Note: the PDK is modified. The flow below ran on IHP SG13G2 with a modified .lib file, in which the cells' delays, pin capacitances and power were randomly rescaled. The results are therefore not those of the original IHP SG13G2. The other PDK files (.lef, .gds, wire RC) are unchanged.

$ cat config.mk
export PLATFORM = ihp-sg13g2
export DESIGN_NAME = melody_sequencer
export DESIGN_NICKNAME = d
export VERILOG_FILES = /design/src/rtl/melody_sequencer.sv
export SDC_FILE = /design/constraint.sdc
export NUM_CORES = 1
export LEC_CHECK = 0
export BUFFER_PORTS_ARGS = -buffer_cell sg13g2_buf_4
export CAP_MARGIN = 20
export CORE_MARGIN = 35
export CORE_UTILIZATION = 60
export CTS_CLUSTER_DIAMETER = 60
export DETAILED_ROUTE_END_ITERATION = 10
export LIB_FILES = /design/modified/sg13g2_stdcell_typ_1p20V_25C.lib
export PLACE_DENSITY_LB_ADDON = 0.3
export SETUP_SLACK_MARGIN = 0.2
export SYNTH_ARGS = -nofsm -noshare
export SYNTH_HDL_FRONTEND = slang
export SYNTH_SLANG_ARGS = --single-unit
export TNS_END_PERCENT = 20
$ cat constraint.sdc
create_clock -name clk -period 2.13 [get_ports clk]
set_input_delay 0.3195 -clock clk [delete_from_list [all_inputs] [get_ports clk]]
set_output_delay 0.3195 -clock clk [all_outputs]
set_load 0.02 [all_outputs]
$ cat src/rtl/melody_sequencer.sv
// Melody sequencer: steps through a writable (note, duration) table and drives
// the synth's play/note inputs, with tick-based timing and an optional silent gap.
module melody_sequencer #(
  parameter int CLK_HZ    = 50_000_000,
  parameter int TICK_HZ   = 100,
  parameter int SEQ_LEN   = 16,
  parameter int GAP_TICKS = 1,
  localparam int AW = $clog2(SEQ_LEN)
) (
  input  logic          clk,
  input  logic          rst,
  input  logic          start,
  input  logic          stop,
  input  logic          loop,
  input  logic          wr_en,
  input  logic [AW-1:0] wr_addr,
  input  logic [7:0]    wr_note,
  input  logic [7:0]    wr_dur,
  output logic          play,
  output logic [7:0]    note,
  output logic          busy,
  output logic [AW-1:0] step,
  output logic          done
);

  localparam int DIV = CLK_HZ / TICK_HZ;
  localparam int PW  = (DIV > 1) ? $clog2(DIV) : 1;
  localparam int GW  = (GAP_TICKS > 0) ? $clog2(GAP_TICKS + 1) : 1;
  localparam logic [PW-1:0] TICK_LAST = PW'(DIV - 1);
  localparam logic [AW-1:0] STEP_LAST = AW'(SEQ_LEN - 1);
  localparam logic [GW-1:0] GAP_LOAD  = GW'(GAP_TICKS);

  typedef enum logic [2:0] {IDLE, FETCH, NOTE, GAP, DONE} state_t;

  state_t        state, state_next;
  logic [7:0]    mem_note [SEQ_LEN];
  logic [7:0]    mem_dur  [SEQ_LEN];
  logic [7:0]    fetch_note, fetch_dur;
  logic [7:0]    dur_cnt, dur_next;
  logic [PW-1:0] presc, presc_next;
  logic [GW-1:0] gap_cnt, gap_next;
  logic [AW-1:0] step_next;
  logic [7:0]    note_next;
  logic          play_next, done_next;
  logic          tick, take_adv, take_end;

  // Table storage is deliberately not reset so a melody survives a reset.
  always_ff @(posedge clk) begin
    if (wr_en) begin
      mem_note[wr_addr] <= wr_note;
      mem_dur[wr_addr]  <= wr_dur;
    end
  end

  assign fetch_note = mem_note[step];
  assign fetch_dur  = mem_dur[step];
  assign tick       = (presc == TICK_LAST);
  assign busy       = (state != IDLE);

  always_ff @(posedge clk or negedge rst) begin
    if (!rst) begin
      state   <= IDLE;
      step    <= '0;
      note    <= '0;
      play    <= 1'b0;
      done    <= 1'b0;
      dur_cnt <= '0;
      presc   <= '0;
      gap_cnt <= '0;
    end else begin
      state   <= state_next;
      step    <= step_next;
      note    <= note_next;
      play    <= play_next;
      done    <= done_next;
      dur_cnt <= dur_next;
      presc   <= presc_next;
      gap_cnt <= gap_next;
    end
  end

  // End-of-sequence (terminator or table wrap) is shared by FETCH and advance;
  // a loop restart from step 0 would spin forever, so it finishes instead.
  always_comb begin
    state_next = state;
    step_next  = step;
    note_next  = note;
    play_next  = play;
    done_next  = 1'b0;
    dur_next   = dur_cnt;
    presc_next = presc;
    gap_next   = gap_cnt;
    take_adv   = 1'b0;
    take_end   = 1'b0;

    unique case (state)
      IDLE: begin
        if (!stop && start) begin
          step_next  = '0;
          state_next = FETCH;
        end
      end
      FETCH: begin
        presc_next = '0;
        if (fetch_dur == 8'd0) begin
          take_end = 1'b1;
        end else begin
          state_next = NOTE;
          note_next  = fetch_note;
          play_next  = (fetch_note != 8'd0);
          dur_next   = fetch_dur;
        end
      end
      NOTE: begin
        presc_next = tick ? '0 : presc + 1'b1;
        if (tick) begin
          dur_next = dur_cnt - 8'd1;
          if (dur_cnt == 8'd1) begin
            if (GAP_TICKS > 0) begin
              play_next  = 1'b0;
              gap_next   = GAP_LOAD;
              state_next = GAP;
            end else begin
              take_adv = 1'b1;
            end
          end
        end
      end
      GAP: begin
        presc_next = tick ? '0 : presc + 1'b1;
        if (tick) begin
          gap_next = gap_cnt - 1'b1;
          if (gap_cnt == GW'(1)) take_adv = 1'b1;
        end
      end
      DONE: begin
        state_next = IDLE;
      end
      default: begin
        state_next = IDLE;
      end
    endcase

    if (take_adv) begin
      if (step == STEP_LAST) begin
        take_end = 1'b1;
      end else begin
        step_next  = step + 1'b1;
        state_next = FETCH;
      end
    end

    if (take_end) begin
      if (loop && (step != '0)) begin
        step_next  = '0;
        state_next = FETCH;
      end else begin
        state_next = DONE;
        play_next  = 1'b0;
        done_next  = 1'b1;
      end
    end

    if (stop && (state != IDLE)) begin
      state_next = IDLE;
      step_next  = step;
      play_next  = 1'b0;
      note_next  = '0;
      done_next  = 1'b0;
      presc_next = '0;
    end
  end

endmodule
$ cat ihp-sg13g2_excerpts/config.mk
# Excerpt of ihp-sg13g2/config.mk
# A value set with ?= is a default, which the design's own settings replace.
export DONT_USE_CELLS += \
sg13g2_lgcp_1 \
sg13g2_sighold \
sg13g2_slgcp_1 \
sg13g2_dfrbp_2
export MIN_ROUTING_LAYER    ?= Metal2
export MAX_ROUTING_LAYER    ?= Metal5
$ cat ihp-sg13g2_excerpts/tech.lef
# Excerpt of ihp-sg13g2/lef/sg13g2_tech.lef
LAYER Metal1
  TYPE ROUTING ;
  DIRECTION HORIZONTAL ;
  PITCH 0.42 ;
  WIDTH 0.16 ;
END Metal1
LAYER Metal2
  TYPE ROUTING ;
  DIRECTION VERTICAL ;
  PITCH 0.48 ;
  WIDTH 0.20 ;
END Metal2
LAYER Metal3
  TYPE ROUTING ;
  DIRECTION HORIZONTAL ;
  PITCH 0.42 ;
  WIDTH 0.20 ;
END Metal3
LAYER Metal4
  TYPE ROUTING ;
  DIRECTION VERTICAL ;
  PITCH 0.48 ;
  WIDTH 0.20 ;
END Metal4
LAYER Metal5
  TYPE ROUTING ;
  DIRECTION HORIZONTAL ;
  PITCH 0.42 ;
  WIDTH 0.20 ;
END Metal5
# Excerpt of ihp-sg13g2/lef/sg13g2_stdcell.lef
SITE CoreSite
  CLASS CORE ;
  SIZE 0.48 BY 3.78 ;
END CoreSite
$ cat ihp-sg13g2_excerpts/setRC.tcl
# Excerpt of ihp-sg13g2/setRC.tcl
# kohm/um and pF/um, for estimates until the routed wires are extracted.
set_layer_rc -layer Metal2 -resistance 2.53519E-03 -capacitance 1.69121E-04
set_layer_rc -layer Metal3 -resistance 1.54329E-03 -capacitance 1.82832E-04
set_layer_rc -layer Metal4 -resistance 6.31424E-04 -capacitance 1.66454E-04
set_layer_rc -layer Metal5 -resistance 6.84051E-04 -capacitance 8.57431E-05
set_wire_rc -signal -resistance 2.07259E-03 -capacitance 1.73072E-04
set_wire_rc -clock -resistance 2.48603E-03 -capacitance 1.44812E-04
$ cat ihp-sg13g2_excerpts/modified/cells.lib
/* modified .lib: these are not the original PDK's values */
/* Excerpt of the modified library that the flow read. Cells: for some kinds of gate, the type with
   the most total area after synthesis of the first run. Some cells of the worst setup path after
   layout of the first run are included. Some of that path's arcs have their delay table, with only
   the index points near the path's slews and loads. Of an arc's conditions, only those that set its
   delay on the path are kept. The other tables are samples, cut to their first index points. Other
   cells, attributes and tables are omitted. */
/* /design/modified/sg13g2_stdcell_typ_1p20V_25C.lib (modified) */
library (sg13g2_stdcell_typ_1p20V_25C) {
  delay_model : table_lookup;
  capacitive_load_unit (1,pf);
  leakage_power_unit : "1pW";
  time_unit : "1ns";
  voltage_unit : "1V";
  nom_voltage : 1.2;
  power_lut_template (POWER_7x7ds1) {
    variable_1 : input_transition_time;
    variable_2 : total_output_net_capacitance;
  }
  lu_table_template (TIMING_DELAY_7x7ds1) {
    variable_1 : input_net_transition;
    variable_2 : total_output_net_capacitance;
  }
  power_lut_template (passive_POWER_7x1ds1) {
    variable_1 : input_transition_time;
  }
  cell (sg13g2_a21oi_1) {
    area : 9.072;
    cell_leakage_power : 202.624;
    pin (Y) {
      direction : "output";
      function : "!((A1*A2)+B1)";
      max_capacitance : 0.3;
    }
    pin (A1) {
      direction : "input";
      capacitance : 0.00253169;
      rise_capacitance : 0.00250817;
      fall_capacitance : 0.00255521;
    }
    pin (A2) {
      direction : "input";
      capacitance : 0.00256157;
      rise_capacitance : 0.00260049;
      fall_capacitance : 0.00252265;
    }
    pin (B1) {
      direction : "input";
      capacitance : 0.00241776;
      rise_capacitance : 0.00247699;
      fall_capacitance : 0.00235854;
    }
  }
  cell (sg13g2_a221oi_1) {
    area : 14.5152;
    pin (Y) {
      direction : "output";
      function : "!((A1*A2)+(B1*B2)+C1)";
      max_capacitance : 0.3;
      timing () {
        related_pin : "B1";
        timing_sense : negative_unate;
        timing_type : combinational;
        when : "(A1 * !A2 * B2 * !C1)";
        cell_rise (TIMING_DELAY_7x7ds1) {
          index_1 ("0.0186, 0.0966");
          index_2 ("0.001, 0.0234");
          values ( \
            "0.130747, 0.405838", \
            "0.167284, 0.446552" \
          );
        }
      }
    }
    pin (A1) {
      direction : "input";
      capacitance : 0.0024919;
      rise_capacitance : 0.00247065;
      fall_capacitance : 0.00251315;
    }
    pin (A2) {
      direction : "input";
      capacitance : 0.00252207;
      rise_capacitance : 0.00256264;
      fall_capacitance : 0.00248152;
    }
    pin (B1) {
      direction : "input";
      capacitance : 0.00245661;
      rise_capacitance : 0.00244962;
      fall_capacitance : 0.00246359;
    }
    pin (B2) {
      direction : "input";
      capacitance : 0.0025373;
      rise_capacitance : 0.00259161;
      fall_capacitance : 0.00248299;
    }
    pin (C1) {
      direction : "input";
      capacitance : 0.00239896;
      rise_capacitance : 0.00246403;
      fall_capacitance : 0.00233388;
    }
  }
  cell (sg13g2_and3_1) {
    area : 12.7008;
    cell_leakage_power : 129.063;
    pin (X) {
      direction : "output";
      function : "(A*B*C)";
      max_capacitance : 0.3;
      timing () {
        related_pin : "A";
        timing_sense : positive_unate;
        timing_type : combinational;
        cell_fall (TIMING_DELAY_7x7ds1) {
          index_1 ("0.0186, 0.0966, 0.174");
          index_2 ("0.001, 0.0234");
          values ( \
            "0.0488682, 0.0950616", \
            "0.0769875, 0.124373", \
            "0.0950146, 0.143748" \
          );
        }
      }
    }
    pin (A) {
      direction : "input";
      capacitance : 0.00251036;
      rise_capacitance : 0.00250331;
      fall_capacitance : 0.0025174;
    }
    pin (B) {
      direction : "input";
      capacitance : 0.00248927;
      rise_capacitance : 0.00253096;
      fall_capacitance : 0.00244757;
    }
    pin (C) {
      direction : "input";
      capacitance : 0.00249726;
      rise_capacitance : 0.00255084;
      fall_capacitance : 0.00244367;
    }
  }
  cell (sg13g2_buf_1) {
    area : 7.2576;
    cell_leakage_power : 94.8726;
    pin (X) {
      direction : "output";
      function : "A";
      max_capacitance : 0.3;
      timing () {
        related_pin : "A";
        timing_sense : positive_unate;
        timing_type : combinational;
        cell_rise (TIMING_DELAY_7x7ds1) {
          index_1 ("0.0186, 0.0966");
          index_2 ("0.039, 0.0648, 0.108");
          values ( \
            "0.166836, 0.24236, 0.368517", \
            "0.202519, 0.277925, 0.404275" \
          );
        }
      }
      internal_power () {
        related_pin : "A";
        rise_power (POWER_7x7ds1) {
          index_1 ("0.0186, 0.0966, 0.174");
          index_2 ("0.001, 0.0234, 0.039");
          values ( \
            "0.00640015, 0.00685935, 0.00684756", \
            "0.00609622, 0.0064726, 0.00655862", \
            "0.00613876, 0.00641488, 0.00642453" \
          );
        }
      }
    }
    pin (A) {
      direction : "input";
      capacitance : 0.00230866;
      rise_capacitance : 0.00233858;
      fall_capacitance : 0.00227873;
    }
  }
  cell (sg13g2_dfrbpq_1) {
    area : 48.9888;
    cell_leakage_power : 765.774;
    pin (Q) {
      direction : "output";
      function : "IQ";
      max_capacitance : 0.3;
    }
    pin (CLK) {
      direction : "input";
      capacitance : 0.00224344;
      rise_capacitance : 0.00240517;
      fall_capacitance : 0.00205475;
      internal_power () {
        rise_power (passive_POWER_7x1ds1) {
          index_1 ("0.0186, 0.0966");
          values ( \
            "0.0166807, 0.0160974" \
          );
        }
      }
    }
    pin (D) {
      direction : "input";
      capacitance : 0.00114989;
      rise_capacitance : 0.00114172;
      fall_capacitance : 0.00115807;
    }
    pin (RESET_B) {
      direction : "input";
      capacitance : 0.00412019;
      rise_capacitance : 0.00412824;
      fall_capacitance : 0.00411349;
    }
    ff (IQ,IQN) {
      clear : "RESET_B'";
      clocked_on : "CLK";
      next_state : "D";
    }
  }
  cell (sg13g2_dfrbpq_2) {
    area : 50.8032;
    pin (Q) {
      direction : "output";
      function : "IQ";
      max_capacitance : 0.6;
      timing () {
        related_pin : "CLK";
        timing_sense : non_unate;
        timing_type : rising_edge;
        cell_rise (TIMING_DELAY_7x7ds1) {
          index_1 ("0.0186, 0.0966");
          index_2 ("0.001, 0.0468, 0.078");
          values ( \
            "0.16078, 0.229675, 0.271492", \
            "0.196827, 0.265714, 0.307499" \
          );
        }
      }
    }
    pin (CLK) {
      direction : "input";
      capacitance : 0.00225104;
      rise_capacitance : 0.00241305;
      fall_capacitance : 0.00206203;
    }
    pin (D) {
      direction : "input";
      capacitance : 0.00115286;
      rise_capacitance : 0.0011448;
      fall_capacitance : 0.00116092;
    }
    pin (RESET_B) {
      direction : "input";
      capacitance : 0.00415588;
      rise_capacitance : 0.00416427;
      fall_capacitance : 0.00414889;
    }
    ff (IQ,IQN) {
      clear : "RESET_B'";
      clocked_on : "CLK";
      next_state : "D";
    }
  }
  cell (sg13g2_inv_1) {
    area : 5.4432;
    cell_leakage_power : 76.8639;
    pin (Y) {
      direction : "output";
      function : "!(A)";
      max_capacitance : 0.3;
      timing () {
        related_pin : "A";
        timing_sense : negative_unate;
        timing_type : combinational;
        cell_rise (TIMING_DELAY_7x7ds1) {
          index_1 ("0.0186, 0.0966");
          index_2 ("0.001, 0.0234");
          values ( \
            "0.0187139, 0.0772562", \
            "0.0362484, 0.115915" \
          );
        }
      }
    }
    pin (A) {
      direction : "input";
      capacitance : 0.0025807;
      rise_capacitance : 0.00262728;
      fall_capacitance : 0.00253414;
    }
  }
  cell (sg13g2_mux2_1) {
    area : 18.144;
    cell_leakage_power : 330.094;
    pin (X) {
      direction : "output";
      function : "(!S*A0)+(S*A1)";
      max_capacitance : 0.3;
      timing () {
        related_pin : "S";
        timing_sense : negative_unate;
        timing_type : combinational;
        when : "(A0 * !A1)";
        cell_fall (TIMING_DELAY_7x7ds1) {
          index_1 ("0.174, 0.3294, 0.6408");
          index_2 ("0.001, 0.0234");
          values ( \
            "0.177805, 0.238421", \
            "0.205879, 0.266582", \
            "0.246944, 0.307668" \
          );
        }
      }
      internal_power () {
        related_pin : "S";
        rise_power (POWER_7x7ds1) {
          index_1 ("0.0186, 0.0966");
          index_2 ("0.001, 0.0234");
          values ( \
            "0.0132521, 0.0138078", \
            "0.0131187, 0.0136462" \
          );
        }
      }
    }
    pin (A0) {
      direction : "input";
      capacitance : 0.00269713;
      rise_capacitance : 0.00273832;
      fall_capacitance : 0.00265594;
    }
    pin (A1) {
      direction : "input";
      capacitance : 0.00279807;
      rise_capacitance : 0.00283909;
      fall_capacitance : 0.00275705;
    }
    pin (S) {
      direction : "input";
      capacitance : 0.0048988;
      rise_capacitance : 0.00494369;
      fall_capacitance : 0.00485391;
    }
  }
  cell (sg13g2_nand2_1) {
    area : 7.2576;
    cell_leakage_power : 95.0574;
    pin (Y) {
      direction : "output";
      function : "!(A*B)";
      max_capacitance : 0.3;
      timing () {
        related_pin : "A";
        timing_sense : negative_unate;
        timing_type : combinational;
        cell_rise (TIMING_DELAY_7x7ds1) {
          index_1 ("0.0186, 0.0966, 0.174");
          index_2 ("0.001, 0.0234, 0.039");
          values ( \
            "0.0206734, 0.0790429, 0.118387", \
            "0.0397721, 0.117857, 0.158605", \
            "0.0493032, 0.14861, 0.194225" \
          );
        }
      }
    }
    pin (A) {
      direction : "input";
      capacitance : 0.00239532;
      rise_capacitance : 0.00242994;
      fall_capacitance : 0.0023607;
    }
    pin (B) {
      direction : "input";
      capacitance : 0.00247184;
      rise_capacitance : 0.0025697;
      fall_capacitance : 0.00237397;
    }
  }
  cell (sg13g2_nor2_1) {
    area : 7.2576;
    cell_leakage_power : 107.801;
    pin (Y) {
      direction : "output";
      function : "!(A+B)";
      max_capacitance : 0.3;
    }
    pin (A) {
      direction : "input";
      capacitance : 0.00328393;
      rise_capacitance : 0.00325315;
      fall_capacitance : 0.00331471;
    }
    pin (B) {
      direction : "input";
      capacitance : 0.00315258;
      rise_capacitance : 0.00323219;
      fall_capacitance : 0.00307297;
    }
  }
  cell (sg13g2_nor3_1) {
    area : 9.072;
    pin (Y) {
      direction : "output";
      function : "!(A+B+C)";
      max_capacitance : 0.3;
      timing () {
        related_pin : "B";
        timing_sense : negative_unate;
        timing_type : combinational;
        cell_rise (TIMING_DELAY_7x7ds1) {
          index_1 ("0.0186, 0.0966");
          index_2 ("0.001, 0.0234");
          values ( \
            "0.0634826, 0.240447", \
            "0.0858698, 0.266016" \
          );
        }
      }
    }
    pin (A) {
      direction : "input";
      capacitance : 0.00325186;
      rise_capacitance : 0.00320774;
      fall_capacitance : 0.00329597;
    }
    pin (B) {
      direction : "input";
      capacitance : 0.00326404;
      rise_capacitance : 0.00325366;
      fall_capacitance : 0.00327443;
    }
    pin (C) {
      direction : "input";
      capacitance : 0.00313066;
      rise_capacitance : 0.00321427;
      fall_capacitance : 0.00304705;
    }
  }
  cell (sg13g2_nor4_2) {
    area : 21.7728;
    pin (Y) {
      direction : "output";
      function : "!(A+B+C+D)";
      max_capacitance : 0.6;
      timing () {
        related_pin : "A";
        timing_sense : negative_unate;
        timing_type : combinational;
        cell_rise (TIMING_DELAY_7x7ds1) {
          index_1 ("0.0186, 0.0966");
          index_2 ("0.001, 0.0468");
          values ( \
            "0.0989716, 0.343641", \
            "0.121627, 0.366787" \
          );
        }
      }
    }
    pin (A) {
      direction : "input";
      capacitance : 0.00621959;
      rise_capacitance : 0.00614774;
      fall_capacitance : 0.00629143;
    }
    pin (B) {
      direction : "input";
      capacitance : 0.00617453;
      rise_capacitance : 0.00615579;
      fall_capacitance : 0.00619326;
    }
    pin (C) {
      direction : "input";
      capacitance : 0.00612582;
      rise_capacitance : 0.00615616;
      fall_capacitance : 0.00609549;
    }
    pin (D) {
      direction : "input";
      capacitance : 0.00597669;
      rise_capacitance : 0.00617617;
      fall_capacitance : 0.0057772;
    }
  }
  cell (sg13g2_o21ai_1) {
    area : 9.072;
    cell_leakage_power : 146.902;
    pin (Y) {
      direction : "output";
      function : "!((A1+A2)*B1)";
      max_capacitance : 0.3;
      timing () {
        related_pin : "A1";
        timing_sense : negative_unate;
        timing_type : combinational;
        cell_rise (TIMING_DELAY_7x7ds1) {
          index_1 ("0.0186, 0.0966");
          index_2 ("0.001, 0.0234, 0.039");
          values ( \
            "0.0581521, 0.194555, 0.287956", \
            "0.082953, 0.222748, 0.316395" \
          );
        }
      }
    }
    pin (A1) {
      direction : "input";
      capacitance : 0.00350641;
      rise_capacitance : 0.00360275;
      fall_capacitance : 0.00341008;
    }
    pin (A2) {
      direction : "input";
      capacitance : 0.00347422;
      rise_capacitance : 0.00366864;
      fall_capacitance : 0.00327981;
    }
    pin (B1) {
      direction : "input";
      capacitance : 0.00333802;
      rise_capacitance : 0.0034316;
      fall_capacitance : 0.00324443;
    }
  }
  cell (sg13g2_or2_1) {
    area : 9.072;
    cell_leakage_power : 101.108;
    pin (X) {
      direction : "output";
      function : "(A+B)";
      max_capacitance : 0.3;
      timing () {
        related_pin : "A";
        timing_sense : positive_unate;
        timing_type : combinational;
        cell_rise (TIMING_DELAY_7x7ds1) {
          index_1 ("0.0186, 0.0966");
          index_2 ("0.001, 0.0234, 0.039");
          values ( \
            "0.040584, 0.0880855, 0.119357", \
            "0.0673419, 0.11522, 0.14653" \
          );
        }
      }
    }
    pin (A) {
      direction : "input";
      capacitance : 0.002765;
      rise_capacitance : 0.00275442;
      fall_capacitance : 0.00277557;
    }
    pin (B) {
      direction : "input";
      capacitance : 0.00257277;
      rise_capacitance : 0.00263084;
      fall_capacitance : 0.0025147;
    }
  }
  cell (sg13g2_tiehi) {
    area : 7.2576;
    cell_leakage_power : 50.5175;
    pin (L_HI) {
      direction : "output";
      function : "1";
    }
  }
  cell (sg13g2_xor2_1) {
    area : 14.5152;
    cell_leakage_power : 232.869;
    pin (X) {
      direction : "output";
      function : "(A^B)";
      max_capacitance : 0.3;
      timing () {
        related_pin : "A";
        timing_sense : non_unate;
        timing_type : combinational;
        cell_rise (TIMING_DELAY_7x7ds1) {
          index_1 ("0.0186, 0.0966, 0.174");
          index_2 ("0.001, 0.0234");
          values ( \
            "0.0681224, 0.221174", \
            "0.101314, 0.25957", \
            "0.121626, 0.291891" \
          );
        }
      }
    }
    pin (A) {
      direction : "input";
      capacitance : 0.00482603;
      rise_capacitance : 0.00488347;
      fall_capacitance : 0.00476858;
    }
    pin (B) {
      direction : "input";
      capacitance : 0.00431391;
      rise_capacitance : 0.00438209;
      fall_capacitance : 0.00424574;
    }
  }
}
(results with the modified .lib)
==> Word-level counts from Yosys, hierarchy flattened <==
Memory sizes are Yosys's and may differ from the RTL's.
Cells that the tools add are included.
{ "op_classes": {"n_reduce_logical": 17, "addsub": 4, "mux": 48, "eq_ne": 11} }
{ "ops": {"columns": ["cell", "count"], "rows": [
  ["8-bit two-way mux", 5],
  ["19-bit two-way mux", 2],
  ["19-bit case mux with 2 select lines", 1],
  ["3-bit two-way mux", 9],
  ["4-bit two-way mux", 6],
  ["1-bit two-way mux", 21],
  ["19-bit by 1-bit adder with 19-bit output, second input constant", 1],
  ["19-bit equality test, second input constant", 1],
  ["8-bit case mux with 2 select lines", 1],
  ["3-bit case mux with 4 select lines", 1],
  ["8-bit by 1-bit equality test with 1-bit output, second input constant", 1],
  ["8-bit logical NOT", 1],
  ["2-bit != test, second input constant", 4],
  ["8-bit nonzero test", 1],
  ["8-bit by 1-bit subtractor with 8-bit output, second input constant", 1],
  ["3-bit by 2-bit equality test with 1-bit output, second input constant", 2],
  ["2-bit nonzero test", 3],
  ["3-bit nonzero test", 2],
  ["4-bit by 1-bit adder with 4-bit output, second input constant", 1],
  ["4-bit equality test, second input constant", 1],
  ["1-bit case mux with 2 select lines", 2],
  ["4-bit AND reduction", 1],
  ["4-bit nonzero test", 1],
  ["3-bit by 1-bit equality test with 1-bit output, second input constant", 1],
  ["8 further kinds", 10]
]} }
{ "totals": {"register_bits": 45, "input_bits": 26, "ramBits": 256, "memories": 2, "out_inout_bits": 15, "wordCells": 90} }
{ "mem_list": {"columns": ["name", "depth", "width", "read_ports", "rd_ports_with_merged_regs", "write_ports", "line", "text"], "rows": [
  ["mem_dur", 16, 8, 1, 0, 1, "37", "logic [7:0] mem_dur [SEQ_LEN];"],
  ["mem_note", 16, 8, 1, 0, 1, "36", "logic [7:0] mem_note [SEQ_LEN];"]
]} }

==> Depth between registers and ports, before layout <==
Gate-level depths: netlist of the first run.
{ "logic_depth": {"word_depth": 8, "ltp_mapped": 13, "ltp_nobuf": 8} }

==> Worst setup path after synthesis of the first run <==
OpenSTA, ideal clock, no wires.
{ "synth_timing": {"path_type": "flip-flop to flip-flop", "start": "register step[0]", "end": "register play", "path_buffers": 5, "path_slack_ns": 0.382, "arrival_ns": 1.611, "t_required_ns": 1.993, "stages_incl_launch_ff": 11, "period_less_slack_ns": 1.748, "cell_sequence": "dfrbpq_1 buf_8 buf_16 buf_16 buf_4 buf_4 mux4_1 mux4_1 nor4_1 a21o_1 a221oi_1"} }
{ "synth_between": {"elab_chain_cells": 8, "word_cells_on_any_way": 16} }
{ "synth_rtl": {"columns": ["element", "line", "text"], "rows": [
  ["start: declaration", "22", "output logic [AW-1:0] step,"],
  ["start signal: assignment", "72", "step <= step_next;"],
  ["memory 16 x 8 bit", null, null],
  ["8-bit logical NOT", "105", "if (fetch_dur == 8'd0) begin"],
  ["1-bit two-way mux", "105", null],
  ["1-bit two-way mux", "96", "unique case (state)"],
  ["1-bit two-way mux", "145", "if (step == STEP_LAST) begin"],
  ["1-bit two-way mux", "144", "if (take_adv) begin"],
  ["1-bit two-way mux (*)", "153", "if (take_end) begin"],
  ["1-bit two-way mux (*)", "164", "if (stop && (state != IDLE)) begin"],
  ["named net play_next", "44", "logic play_next, done_next;"],
  ["end signal: assignment", "74", "play <= play_next;"],
  ["end: declaration", "19", "output logic play,"]
]} }
The timed path passes the listed nets; every way through them passes the cells marked *.
A chain may end at the register's enable or synchronous reset.

==> Final worst setup path of the first run <==
{ "layout_timing": {"start": "register step[0]", "end": "register state[0]"} }
{ "layout_between": {"elab_chain_cells": 8, "word_cells_on_any_way": 16} }
{ "layout_rtl": {"columns": ["element", "line", "text"], "rows": [
  ["memory 16 x 8 bit", null, null],
  ["8-bit logical NOT", "105", null],
  ["3-bit two-way mux or 1-bit two-way mux (tied branches)", "105", null],
  ["3-bit case mux with 4 select lines or 1-bit two-way mux (tied branches)", "96", null],
  ["3-bit two-way mux or 1-bit two-way mux (tied branches)", "145", null],
  ["3-bit two-way mux or 1-bit two-way mux (tied branches)", "144", null],
  ["3-bit two-way mux (*)", "153", null],
  ["3-bit two-way mux (*)", "164", null],
  ["named net state_next[0]", "35", "state_t state, state_next;"],
  ["end signal: assignment", "71", "state <= state_next;"],
  ["end: declaration", "35", null]
]} }
Marks and branches as above.

==> Cells and area after synthesis of the first run, for the excerpt's cell types <==
{ "synth_cells_by_type": {"columns": ["cell", "count", "area_um2"], "rows": [
  ["dfrbpq_1", 300, 14696.6],
  ["mux2_1", 279, 5062.2],
  ["buf_1", 84, 609.6],
  ["o21ai_1", 37, 335.7],
  ["nor2_1", 40, 290.3],
  ["nand2_1", 32, 232.2],
  ["a21oi_1", 22, 199.6],
  ["nor3_1", 21, 190.5],
  ["xor2_1", 8, 116.1],
  ["inv_1", 21, 114.3],
  ["and3_1", 6, 76.2],
  ["or2_1", 5, 45.4],
  ["a221oi_1", 3, 43.5],
  ["nor4_2", 1, 21.8],
  ["tiehi", 1, 7.3],
  ["other types (17)", 190, 4038.5],
  ["total", 1050, 26079.8]
]} }

==> Cell delays on the worst setup path of the routed design of the first run <==
With extracted wires. A load is pins plus wire; the timer also models wire resistance, so a delay can differ from the table's value at that load.
{ "layout_launch": {"path_type": "flip-flop to flip-flop", "launch_clock_arrival_ns": 0.3235} }
{ "layout_arcs": {"columns": ["cell", "arc", "edges", "wire_delay_in_ns", "input_slew_ns", "fanout", "load_cap_pF", "arc_delay_ns"], "rows": [
  ["dfrbpq_2", "CLK -> Q", "rise -> rise", 0.0000, 0.0258, 3, 0.0222, 0.1958],
  ["buf_8", "A -> X", "rise -> rise", 0.0003, 0.0547, 7, 0.0979, 0.1124],
  ["buf_1", "A -> X", "rise -> rise", 0.0036, 0.0655, 6, 0.0422, 0.1974],
  ["mux2_1", "S -> X", "rise -> fall", 0.0002, 0.1856, 1, 0.0040, 0.1879],
  ["a221oi_1", "B1 -> Y", "fall -> rise", 0.0000, 0.0350, 1, 0.0056, 0.1956],
  ["nor3_1", "C -> Y", "rise -> fall", 0.0000, 0.1892, 1, 0.0033, 0.0634],
  ["and3_1", "A -> X", "fall -> fall", 0.0000, 0.0441, 2, 0.0146, 0.0862],
  ["nor4_2", "A -> Y", "fall -> rise", 0.0002, 0.0453, 3, 0.0130, 0.1707],
  ["a22oi_1", "A1 -> Y", "rise -> fall", 0.0002, 0.1509, 2, 0.0091, 0.1822],
  ["buf_1", "A -> X", "fall -> fall", 0.0001, 0.1302, 5, 0.0226, 0.1566],
  ["nor2b_1", "B_N -> Y", "fall -> fall", 0.0001, 0.0829, 1, 0.0058, 0.0874],
  ["nor3_1", "B -> Y", "fall -> rise", 0.0001, 0.0294, 1, 0.0033, 0.0850]
]} }
{ "layout_path_end": {"arrival_ns": 2.0494, "t_required_ns": 2.3239, "path_slack_ns": 0.2745} }

(results with the modified .lib)
==> results of run 1 <==
[cell usage in the layout (no fill, tap or decap), drive strengths merged]
| cell | n |
|---|---|
| and4 | 2 |
| mux2 | 279 |
| nor2b | 10 |
| a22oi | 10 |
| and3 | 6 |
| mux4 | 67 |
| nor2 | 40 |
| nor4 | 10 |
| nor3 | 21 |
| a221oi | 3 |
| buf | 223 |
| and2 | 4 |
| nand2b | 14 |
| xnor2 | 3 |
| nand4 | 3 |
| xor2 | 8 |
| inv | 22 |
| nand3b | 3 |
| tiehi | 256 |
| nand2 | 32 |
| a21oi | 22 |
| or2 | 5 |
| dfrbpq | 300 |
| o21ai | 37 |
| or4 | 1 |
| nand3 | 25 |
| a21o | 14 |
[per-layer routing]
layer   up-vias  wire, um  global-route usage [%]
Metal1     4579         -                       -
Metal3      144     20800                   12.75
Metal4        0       735                 0.06626
Metal5        -         0                       0
Metal2     4156     24000                   18.44
[critical path, stage by stage, from the launching register on]
cell and delay (ns):
dfrbpq_2 0.20, buf_8 0.11, buf_1 0.20, mux2_1 0.19
a221oi_1 0.20, nor3_1 0.06, and3_1 0.09, nor4_2 0.17
a22oi_1 0.18, buf_1 0.16, nor2b_1 0.09, nor3_1 0.09
[per-stage QoR]
step	instances	power (mW)	hold WS, ns	util (%)	cell area [um2]
6_report	1420	23.44	0.1790	72.35	30770
3_3_place_gp	1361	18.31	0.2610	67.01	28500
2_1_floorplan	1305	17.71	0.2488	-	27930
3_5_place_dp	1361	18.40	0.2627	67.01	28500
5_1_grt	1420	23.99	0.1432	72.35	30770
4_1_cts	1417	23.38	0.1558	72.01	30620
[where the power goes]
group | total, mW | internal [mW] | switching [mW]
combinational | 3.92 | 2.68 | 1.24
sequential | 14.5 | 14.0 | 0.473
clock | 5.01 | 3.49 | 1.52
total | 23.4 | 20.2 | 3.23
[cell type report]
type,instances,area share (%)
tie cells,256,6.039
multi-input cells,619,33.22
clock buffers,55,6.835
inverters,21,0.3774
repair buffers,168,5.732
flip-flops and latches,300,47.77
clock inverters,1,0.02359
[flip-flops by register name, indices dropped and copies added (netlist names)]
| register | flops |
|---|---|
| mem_dur | 128 |
| mem_note | 128 |
| presc | 19 |
| dur_cnt | 8 |
| note | 8 |
| step | 4 |
| state | 2 |
| done | 1 |
| gap_cnt | 1 |
| play | 1 |
[worst max-delay path by stage]
stage | start | endpoint | slack (ns) | cells past startpoint
finish | step[0] | state[0] | 0.27 | 11
global route | step[2] | state[0] | 0.16 | 11
CTS | step[1] | play | 0.20 | 7
detailed placement | step[0] | play | 0.1 | 7
global placement | step[1] | play | 0.12 | 7
floorplan | step[0] | play | 0.38 | 10
[what timing repair did]
action	4_1_cts	5_1_grt
setup endpoints to repair	1	23
setup buffers	0	3
gates resized for setup	5	25
pin swaps	0	4
[cells by family after synthesis]
group | count (synthesis)
compound gates | 86
buf+inv | 130
flops | 300
simple gates | 176
other cells | 1
mux | 346
xor+xnor | 11
==> results.txt, run 1 <==
Post-synthesis simple-gate area fraction = 5.941%
Min Tclk post-route = 1.855 ns
Vias in the first global route = 9556
Reported leakage power = 992.9 nW
Fraction of synthesized area in multiplexers = 29.20%
Xor and xnor area share after synthesis = 0.6122%
Worst Hold End = mem_note[8][4]
Pwr dens = 761.8 nW/um2
Vias = 8879
Setup crit end kind = register
Main combinational cell family by area after synthesis = multiplexers
# DRC = 0
Mapped Cells = 1050
Port Buffer Count = 40
Boundary pin count = 41
Worst r2r src = step[0]
Detailed placement HPWL = 33820 um
Synth top cells by count = dfrbpq_1, mux2_1, buf_1
Vias/cell = 6.253
Starting Density = 61.33%
Startpoint Class = register
CP Data Arrival Time = 2.05 ns
Worst-path fanout max = 7
Sequential-to-total area share from yosys stat = 56.35%
Worst-case clock skew = 0.009194 ns
Reg2reg setup slack = 0.27 ns
Register area = 14700 um2
Area growth, synth to finish = 17.97%
Most frequent cell after synthesis = dfrbpq_1
Least-Margin Pin Slew = 0.6819 ns
Die extent in x = 278.5 um
Post-DR wirelength/cell = 32.07 um
Maximum root-to-sink buffer count = 3
Core Box Area = 42520 um2
GPL Wtd Cong = 0.4889
Post-synthesis compound-gate area fraction = 3.317%
Die area = 77550 um2
Max cap viols = 0
# clock sinks = 300
Setup TNS Final = 0 ns
RSZ-0062 raised after global routing = false
Reg2reg end = state[0]
Share of post-route cells with drive strength above 1 = 9.859%
Initial antenna violation count = 0
Nets@finish = 1440
Hold WC Path Type = in2reg
CTS Buf Count = 48
Synthesized area per cell = 24.84 um2
Post-synth top area cell = dfrbpq_1
Final Hold Vio Count = 0
Min-delay src = wr_note[4]
Largest net degree at the start of global routing = 9
YS warnings = 1
Final worst-path setup slack = 0.2745 ns
Synth Cell Area = 26080 um2
H-tree levels = 3
Synthesis-stage register bit count = 300
Ant diodes = 0
Global-route wire length before repair = 69520 um
Pre-CTS setup slack = 0.09700 ns
FILL cells = 1707
Crit share post-route = 87.11%
Hold depth = 2
Peak Freq = 538.9 MHz
Multi-input logic area = 10220 um2
Area share of the largest cell type after synthesis = 56.35%
Final Max Slew Viols = 0
Iteration-0 DRC Markers = 368
Clock Latency Late Sink = 0.33 ns
Row cnt = 54
Tapcells = 0
Detailed Route WL = 45540 um
Status = complete, no violations
Clock-pin transition on the worst setup and hold timing paths = 0.03 ns
Synth area leaders = dfrbpq_1, mux2_1, mux4_1
Max-fanout violation count = 0
GR Util All Layers = 7.678%
Root Driver = buf_8
Synth Flop Type = dfrbpq_1
Drt pass-1 iters = 4
Worst r2r path cells = 11
Antenna-violating nets left = 0
Final setup fails = 0
GRT Residual Overflow = 0
Max IR drop VDD = 9118 uV
Unique masters post-synth = 32
CTS tree = built
CTS Hold Buffers Added = 0
Chip height = 278.5 um
Max-slew headroom = 72.80%
Worst setup path class = reg2reg
CP required = 2.32 ns
No activity file was read; power rests on OpenSTA's default activity.
==> inputs of run 2 (changes only) <==
--- a/config.mk
+++ b/config.mk
@@ -5,14 +5,15 @@
 export SDC_FILE = /design/constraint.sdc
 export NUM_CORES = 1
 export LEC_CHECK = 0
-export BUFFER_PORTS_ARGS = -buffer_cell sg13g2_buf_4
+export BUFFER_PORTS_ARGS = -buffer_cell sg13g2_buf_2
 export CAP_MARGIN = 20
 export CORE_MARGIN = 35
-export CORE_UTILIZATION = 60
+export CORE_UTILIZATION = 39
 export CTS_CLUSTER_DIAMETER = 60
 export DETAILED_ROUTE_END_ITERATION = 10
 export LIB_FILES = /design/modified/sg13g2_stdcell_typ_1p20V_25C.lib
 export PLACE_DENSITY_LB_ADDON = 0.3
+export RECOVER_POWER = 50
 export SETUP_SLACK_MARGIN = 0.2
 export SYNTH_ARGS = -nofsm -noshare
 export SYNTH_HDL_FRONTEND = slang
(results with the modified .lib)
==> results.txt, run 2 (synthesized netlist as in run 1, its figures left out) <==
Status = complete, no violations (unchanged)
Pwr dens = 778.5 nW/um2 (was 761.8 nW/um2)
Setup crit end kind = register (unchanged)
Fin util = 47.36% (was 72.35%)
Vias in the first global route = 9499 (was 9556)
Startpoint Class = register (unchanged)
Final Hold Vio Count = 0 (unchanged)
Metal2 wire length = 24800 um (was 24000 um)
Largest regs = mem_dur (128), mem_note (128), presc (19) (unchanged)
GR Util All Layers = 5.728% (was 7.678%)
Boundary pin count = 41 (unchanged)
Peak Freq = 534.2 MHz (was 538.9 MHz)
Worst hold slack = 0.1681 ns (was 0.1790 ns)
Final setup fails = 0 (unchanged)
Initial antenna violation count = 0 (unchanged)
Max cap viols = 0 (unchanged)
Vias = 8765 (was 8879)
Metal4 WL = 754 um (was 735 um)
Tapcells = 0 (unchanged)
Min Tclk post-route = 1.872 ns (was 1.855 ns)
Metal3 WL = 22220 um (was 20800 um)
Root Driver = buf_8 (unchanged)
CP required = 2.35 ns (was 2.32 ns)
Least-Margin Pin Slew = 0.7874 ns (was 0.6819 ns)
Largest net degree at the start of global routing = 9 (unchanged)
Share of post-route cells with drive strength above 1 = 9.778% (was 9.859%)
Finished Cell Area = 30980 um2 (was 30770 um2)
Vias/cell = 6.078 (was 6.253)
Clock Latency Late Sink = 0.35 ns (was 0.33 ns)
Post-DP Area = 28420 um2 (was 28500 um2)
Worst-case clock skew = 0.01319 ns (was 0.009194 ns)
Max-slew headroom = 68.60% (was 72.80%)
Row cnt = 67 (was 54)
Starting Density = 39.88% (was 61.33%)
Chip height = 328.6 um (was 278.5 um)
Maximum root-to-sink buffer count = 3 (unchanged)
Detailed placement HPWL = 35670 um (was 33820 um)
CP max-delay cell = mux4_1 (was dfrbpq_2)
Drt pass-1 iters = 5 (was 4)
CTS Buf Count = 50 (was 48)
Antenna-violating nets left = 0 (unchanged)
CTS tree = built (unchanged)
Die area = 108000 um2 (was 77550 um2)
Post-DR wirelength/cell = 33.15 um (was 32.07 um)
Uppermost layer routed = Metal5 (was Metal4)
Nets@finish = 1449 (was 1440)
# clock sinks = 300 (unchanged)
Global-route wire length before repair = 71570 um (was 69520 um)
Iteration-0 DRC Markers = 411 (was 368)
Max IR drop VDD = 5513 uV (was 9118 uV)
GPL Wtd Cong = 0.4806 (was 0.4889)
Die extent in x = 328.6 um (was 278.5 um)
Worst setup path class = reg2reg (unchanged)
Detailed Route WL = 47800 um (was 45540 um)
Core Box Area = 65400 um2 (was 42520 um2)
CP Data Arrival Time = 2.09 ns (was 2.05 ns)
Hold WC Path Type = in2reg (unchanged)
Clock-pin transition on the worst setup and hold timing paths = 0.03 ns (about the same)
Crit share post-route = 87.89% (was 87.11%)
FILL cells = 3550 (was 1707)
Max-fanout violation count = 0 (unchanged)
# DRC = 0 (unchanged)
RSZ-0062 raised after global routing = true (was false)
GRT Residual Overflow = 0 (unchanged)
Most common cell after layout, fill and taps aside = dfrbpq_1 (unchanged)
Port Buffer Count = 40 (unchanged)
Slowest stage delay, CP = 0.25 ns (was 0.20 ns)
Setup TNS Final = 0 ns (unchanged)
Ant diodes = 0 (unchanged)
Most frequent cells in the layout = dfrbpq_1, mux2_1, tiehi (unchanged)
Reported leakage power = 2217 nW (was 992.9 nW)
Final Max Slew Viols = 0 (unchanged)
Area growth, synth to finish = 18.77% (was 17.97%)
Worst-path fanout max = 8 (was 7)
Worst path cell trace = buf_4, buf_4, buf_2, mux4_1, mux4_1, nor4_1, a21o_1, a221oi_1 (was buf_8, buf_1, mux2_1, a221oi_1, nor3_1, and3_1, nor4_2, a22oi_1, buf_1, nor2b_1, nor3_1)
H-tree levels = 3 (unchanged)
==> run 2: stage by stage <==
step                power (mW)  setup WS [ns]  cells
floorplan                17.71         0.3819   1305
global placement         18.30         0.1875   1369
detailed placement       18.35         0.1144   1369
CTS                      24.19         0.1866   1441
global route             24.71         0.1649   1442
finish                   24.11         0.2580   1442
==> run 2: timing repair <==
item                       4_1_cts  5_1_grt
setup endpoints to repair       19       22
setup buffers                    1        1
resized for setup                3       14
hold buffers                     0        0
pin swaps                        1        4
==> run 2: final timing paths <==
path	from	to	slack [ns]	cells after the start
setup reg to reg	step[0]	play	0.26	8
hold / removal	wr_dur[4]	mem_dur[4][4]	0.17	2
setup / recovery	step[0]	play	0.26	8
max in group asynchronous	rst	step[0]	1.43	3
min in group asynchronous	rst	presc[7]	0.18	1
hold reg to reg	note[4]	note[4]	0.26	2
==> run 2: critical path, delay by kind of cell (launching register included) <==
family	cells	cell delay, ns
buf+inv	3	0.59
simple gates	1	0.15
flops	1	0.21
mux	2	0.47
compound gates	2	0.31
==> run 2: metal layers <==
metal,GRT usage (%),up-vias
Metal1,-,4607
Metal2,13.34,4046
Metal3,9.793,110
Metal4,0.1132,2
Metal5,0,-
==> run 2: final cells by class <==
type / count / area, um2 / share of cell area [%]
inverters: 21 / 116.1 / 0.3749
tie cells: 256 / 1858 / 5.998
clock inverters: 4 / 32.66 / 0.1054
multi-input cells: 619 / 10210 / 32.95
repair buffers: 175 / 1546 / 4.991
clock buffers: 67 / 2517 / 8.124
flip-flops and latches: 300 / 14700 / 47.46
==> run 2: where the power goes <==
part	total, mW	internal (mW)	switching [mW]
registers	14.5	14.0	0.458
logic	3.76	2.56	1.20
clock network	5.86	4.16	1.69
total	24.1	20.8	3.35
==> inputs of run 3 (changes only) <==
--- a/config.mk
+++ b/config.mk
@@ -5,10 +5,11 @@
 export SDC_FILE = /design/constraint.sdc
 export NUM_CORES = 1
 export LEC_CHECK = 0
+export ABC_AREA = 0
 export BUFFER_PORTS_ARGS = -buffer_cell sg13g2_buf_2
 export CAP_MARGIN = 20
 export CORE_MARGIN = 35
-export CORE_UTILIZATION = 39
+export CORE_UTILIZATION = 47
 export CTS_CLUSTER_DIAMETER = 60
 export DETAILED_ROUTE_END_ITERATION = 10
 export LIB_FILES = /design/modified/sg13g2_stdcell_typ_1p20V_25C.lib
(results with the modified .lib)
==> results.txt, run 3 (synthesized netlist as in run 1, its figures left out) <==
Clock-pin transition on the worst setup and hold timing paths = 0.03 ns (about the same)
Reg2reg end = state[0] (was play)
Max-fanout violation count = 0 (unchanged)
Detailed Route WL = 46680 um (was 47800 um)
Antenna-violating nets left = 0 (unchanged)
Final Max Slew Viols = 0 (unchanged)
GPL Wtd Cong = 0.4753 (was 0.4806)
Status = complete, no violations (unchanged)
Setup TNS Final = 0 ns (unchanged)
Root Driver = buf_8 (unchanged)
Die area = 93370 um2 (was 108000 um2)
Row cnt = 61 (was 67)
Crit share post-route = 86.24% (was 87.89%)
H-tree levels = 3 (unchanged)
GR Util All Layers = 6.466% (was 5.728%)
Core Box Area = 54230 um2 (was 65400 um2)
CP Data Arrival Time = 2.04 ns (was 2.09 ns)
Tapcells = 0 (unchanged)
# clock sinks = 300 (unchanged)
Vias in the first global route = 9417 (was 9499)
Min Tclk post-route = 1.837 ns (was 1.872 ns)
Die extent in x = 305.6 um (was 328.6 um)
Startpoint Class = register (unchanged)
Post-DP Area = 28360 um2 (was 28420 um2)
Crit path capture = state[0] (was play)
Vias = 8730 (was 8765)
GRT Residual Overflow = 0 (unchanged)
Drt pass-1 iters = 4 (was 5)
Post-DR wirelength/cell = 32.66 um (was 33.15 um)
Clock Latency Late Sink = 0.33 ns (was 0.35 ns)
Chip height = 305.6 um (was 328.6 um)
Largest regs = mem_dur (128), mem_note (128), presc (19) (unchanged)
Maximum root-to-sink buffer count = 3 (unchanged)
Area growth, synth to finish = 17.24% (was 18.77%)
Worst Setup SP = step[0] (unchanged)
Most frequent cells in the layout = dfrbpq_1, mux2_1, tiehi (unchanged)
Max-slew headroom = 79.22% (was 68.60%)
Most common cell after layout, fill and taps aside = dfrbpq_1 (unchanged)
Finished Cell Area = 30580 um2 (was 30980 um2)
FILL cells = 2655 (was 3550)
Largest net degree at the start of global routing = 9 (unchanged)
Setup crit end kind = register (unchanged)
Reported leakage power = 1632 nW (was 2217 nW)
# DRC = 0 (unchanged)
Starting Density = 48.09% (was 39.88%)
Detailed placement HPWL = 35070 um (was 35670 um)
CP required = 2.33 ns (was 2.35 ns)
Pwr dens = 762.2 nW/um2 (was 778.5 nW/um2)
Boundary pin count = 41 (unchanged)
Max IR drop VDD = 9384 uV (was 5513 uV)
Vias/cell = 6.109 (was 6.078)
Least-Margin Pin Slew = 0.5211 ns (was 0.7874 ns)
Port Buffer Count = 40 (unchanged)
Final Hold Vio Count = 0 (unchanged)
Iteration-0 DRC Markers = 384 (was 411)
Worst r2r src = step[0] (unchanged)
Worst setup path class = reg2reg (unchanged)
Total power draw = 23.31 mW (was 24.11 mW)
Worst r2r path cells = 11 (was 8)
Worst-case clock skew = 0.006118 ns (was 0.01319 ns)
Ant diodes = 0 (unchanged)
CTS Buf Count = 49 (was 50)
CTS tree = built (unchanged)
Nets@finish = 1446 (was 1449)
Global-route wire length before repair = 70470 um (was 71570 um)
Initial antenna violation count = 0 (unchanged)
Placed insts = 1362 (was 1369)
Final setup fails = 0 (unchanged)
Final std cells w/o fill = 1429 (was 1442)
Worst hold slack = 0.1795 ns (was 0.1681 ns)
Share of post-route cells with drive strength above 1 = 8.887% (was 9.778%)
Worst-path fanout max = 7 (was 8)
Peak Freq = 544.4 MHz (was 534.2 MHz)
Hold WC Path Type = in2reg (unchanged)
CTS Hold Buffers Added = 0 (unchanged)
Reg2reg setup slack = 0.29 ns (was 0.26 ns)
RSZ-0062 raised after global routing = true (unchanged)
Max cap viols = 0 (unchanged)
run 3: cell types whose count changed in the layout (fill, tap and decap cells not counted):
cell / delta
dfrbpq_1: -1
nor2_1: -1
buf_1: +1
dfrbpq_2: +1
inv_2: +1
buf_16: -9
nor2b_2: -1
inv_1: +1
buf_4: -12
buf_8: +8
nor2_2: +1
buf_2: -3
nor2b_1: +1
run 3: worst min-delay path by stage:
stage / start / end / slack (ns) / depth (start not counted)
after CTS: rst / presc[7] / 0.15 / 1
final: wr_note[0] / mem_note[9][0] / 0.18 / 2
after global routing: wr_dur[2] / mem_dur[0][2] / 0.14 / 2
after floorplan: dur_cnt[0] / dur_cnt[0] / 0.25 / 1
after detailed placement: note[4] / note[4] / 0.26 / 2
after global placement: dur_cnt[0] / dur_cnt[0] / 0.26 / 1
run 3: layout make-up:
cell class              count  area (um2)  area share (%)
clock buffers              54        2063           6.747
flip-flops and latches    300       14700           48.08
tie cells                 256        1858           6.076
inverters                  21       114.3          0.3738
clock inverters             6       47.17          0.1543
multi-input cells         619       10210           33.38
repair buffers            173        1586           5.186
run 3: per-stage QoR:
stage          worst slack, ns  utilization [%]
6_report                0.2931            56.38
3_3_place_gp            0.1558            52.29
4_1_cts                 0.2273            56.19
2_1_floorplan           0.3819                -
5_1_grt                 0.1878            56.38
3_5_place_dp            0.1407            52.29
run 3: metal layers:
| metal | global-route usage (%) | part of all wire [%] | vias to the layer above | routed length [um] |
|---|---|---|---|---|
| Metal3 | 10.81 | 45 | 75 | 21000 |
| Metal2 | 15.48 | 54 | 4057 | 25260 |
| Metal5 | 0 | 0 | - | 0 |
| Metal4 | 0 | 0.88 | 0 | 413 |
| Metal1 | - | - | 4598 | - |
run 3: power breakdown:
part	total [mW]	switching, mW	internal (mW)
clock	4.98	1.54	3.44
combinational	3.80	1.18	2.61
sequential	14.5	0.487	14.0
run 3: timing repair:
item | 4_1_cts | 5_1_grt
resized for setup | 2 | 21
pin swaps | 0 | 6
gates cloned | 0 | 0
setup buffers | 0 | 7
setup endpoints to repair | 17 | 20
run 3: critical path, stage by stage, from the launching register on:
cell and delay, ns:
dfrbpq_2 0.27, buf_8 0.13, buf_1 0.10, mux4_1 0.21
a22oi_1 0.11, buf_2 0.13, nand4_1 0.11, nor4_2 0.17
a22oi_1 0.18, buf_2 0.14, nor2b_1 0.07, nor3_1 0.08
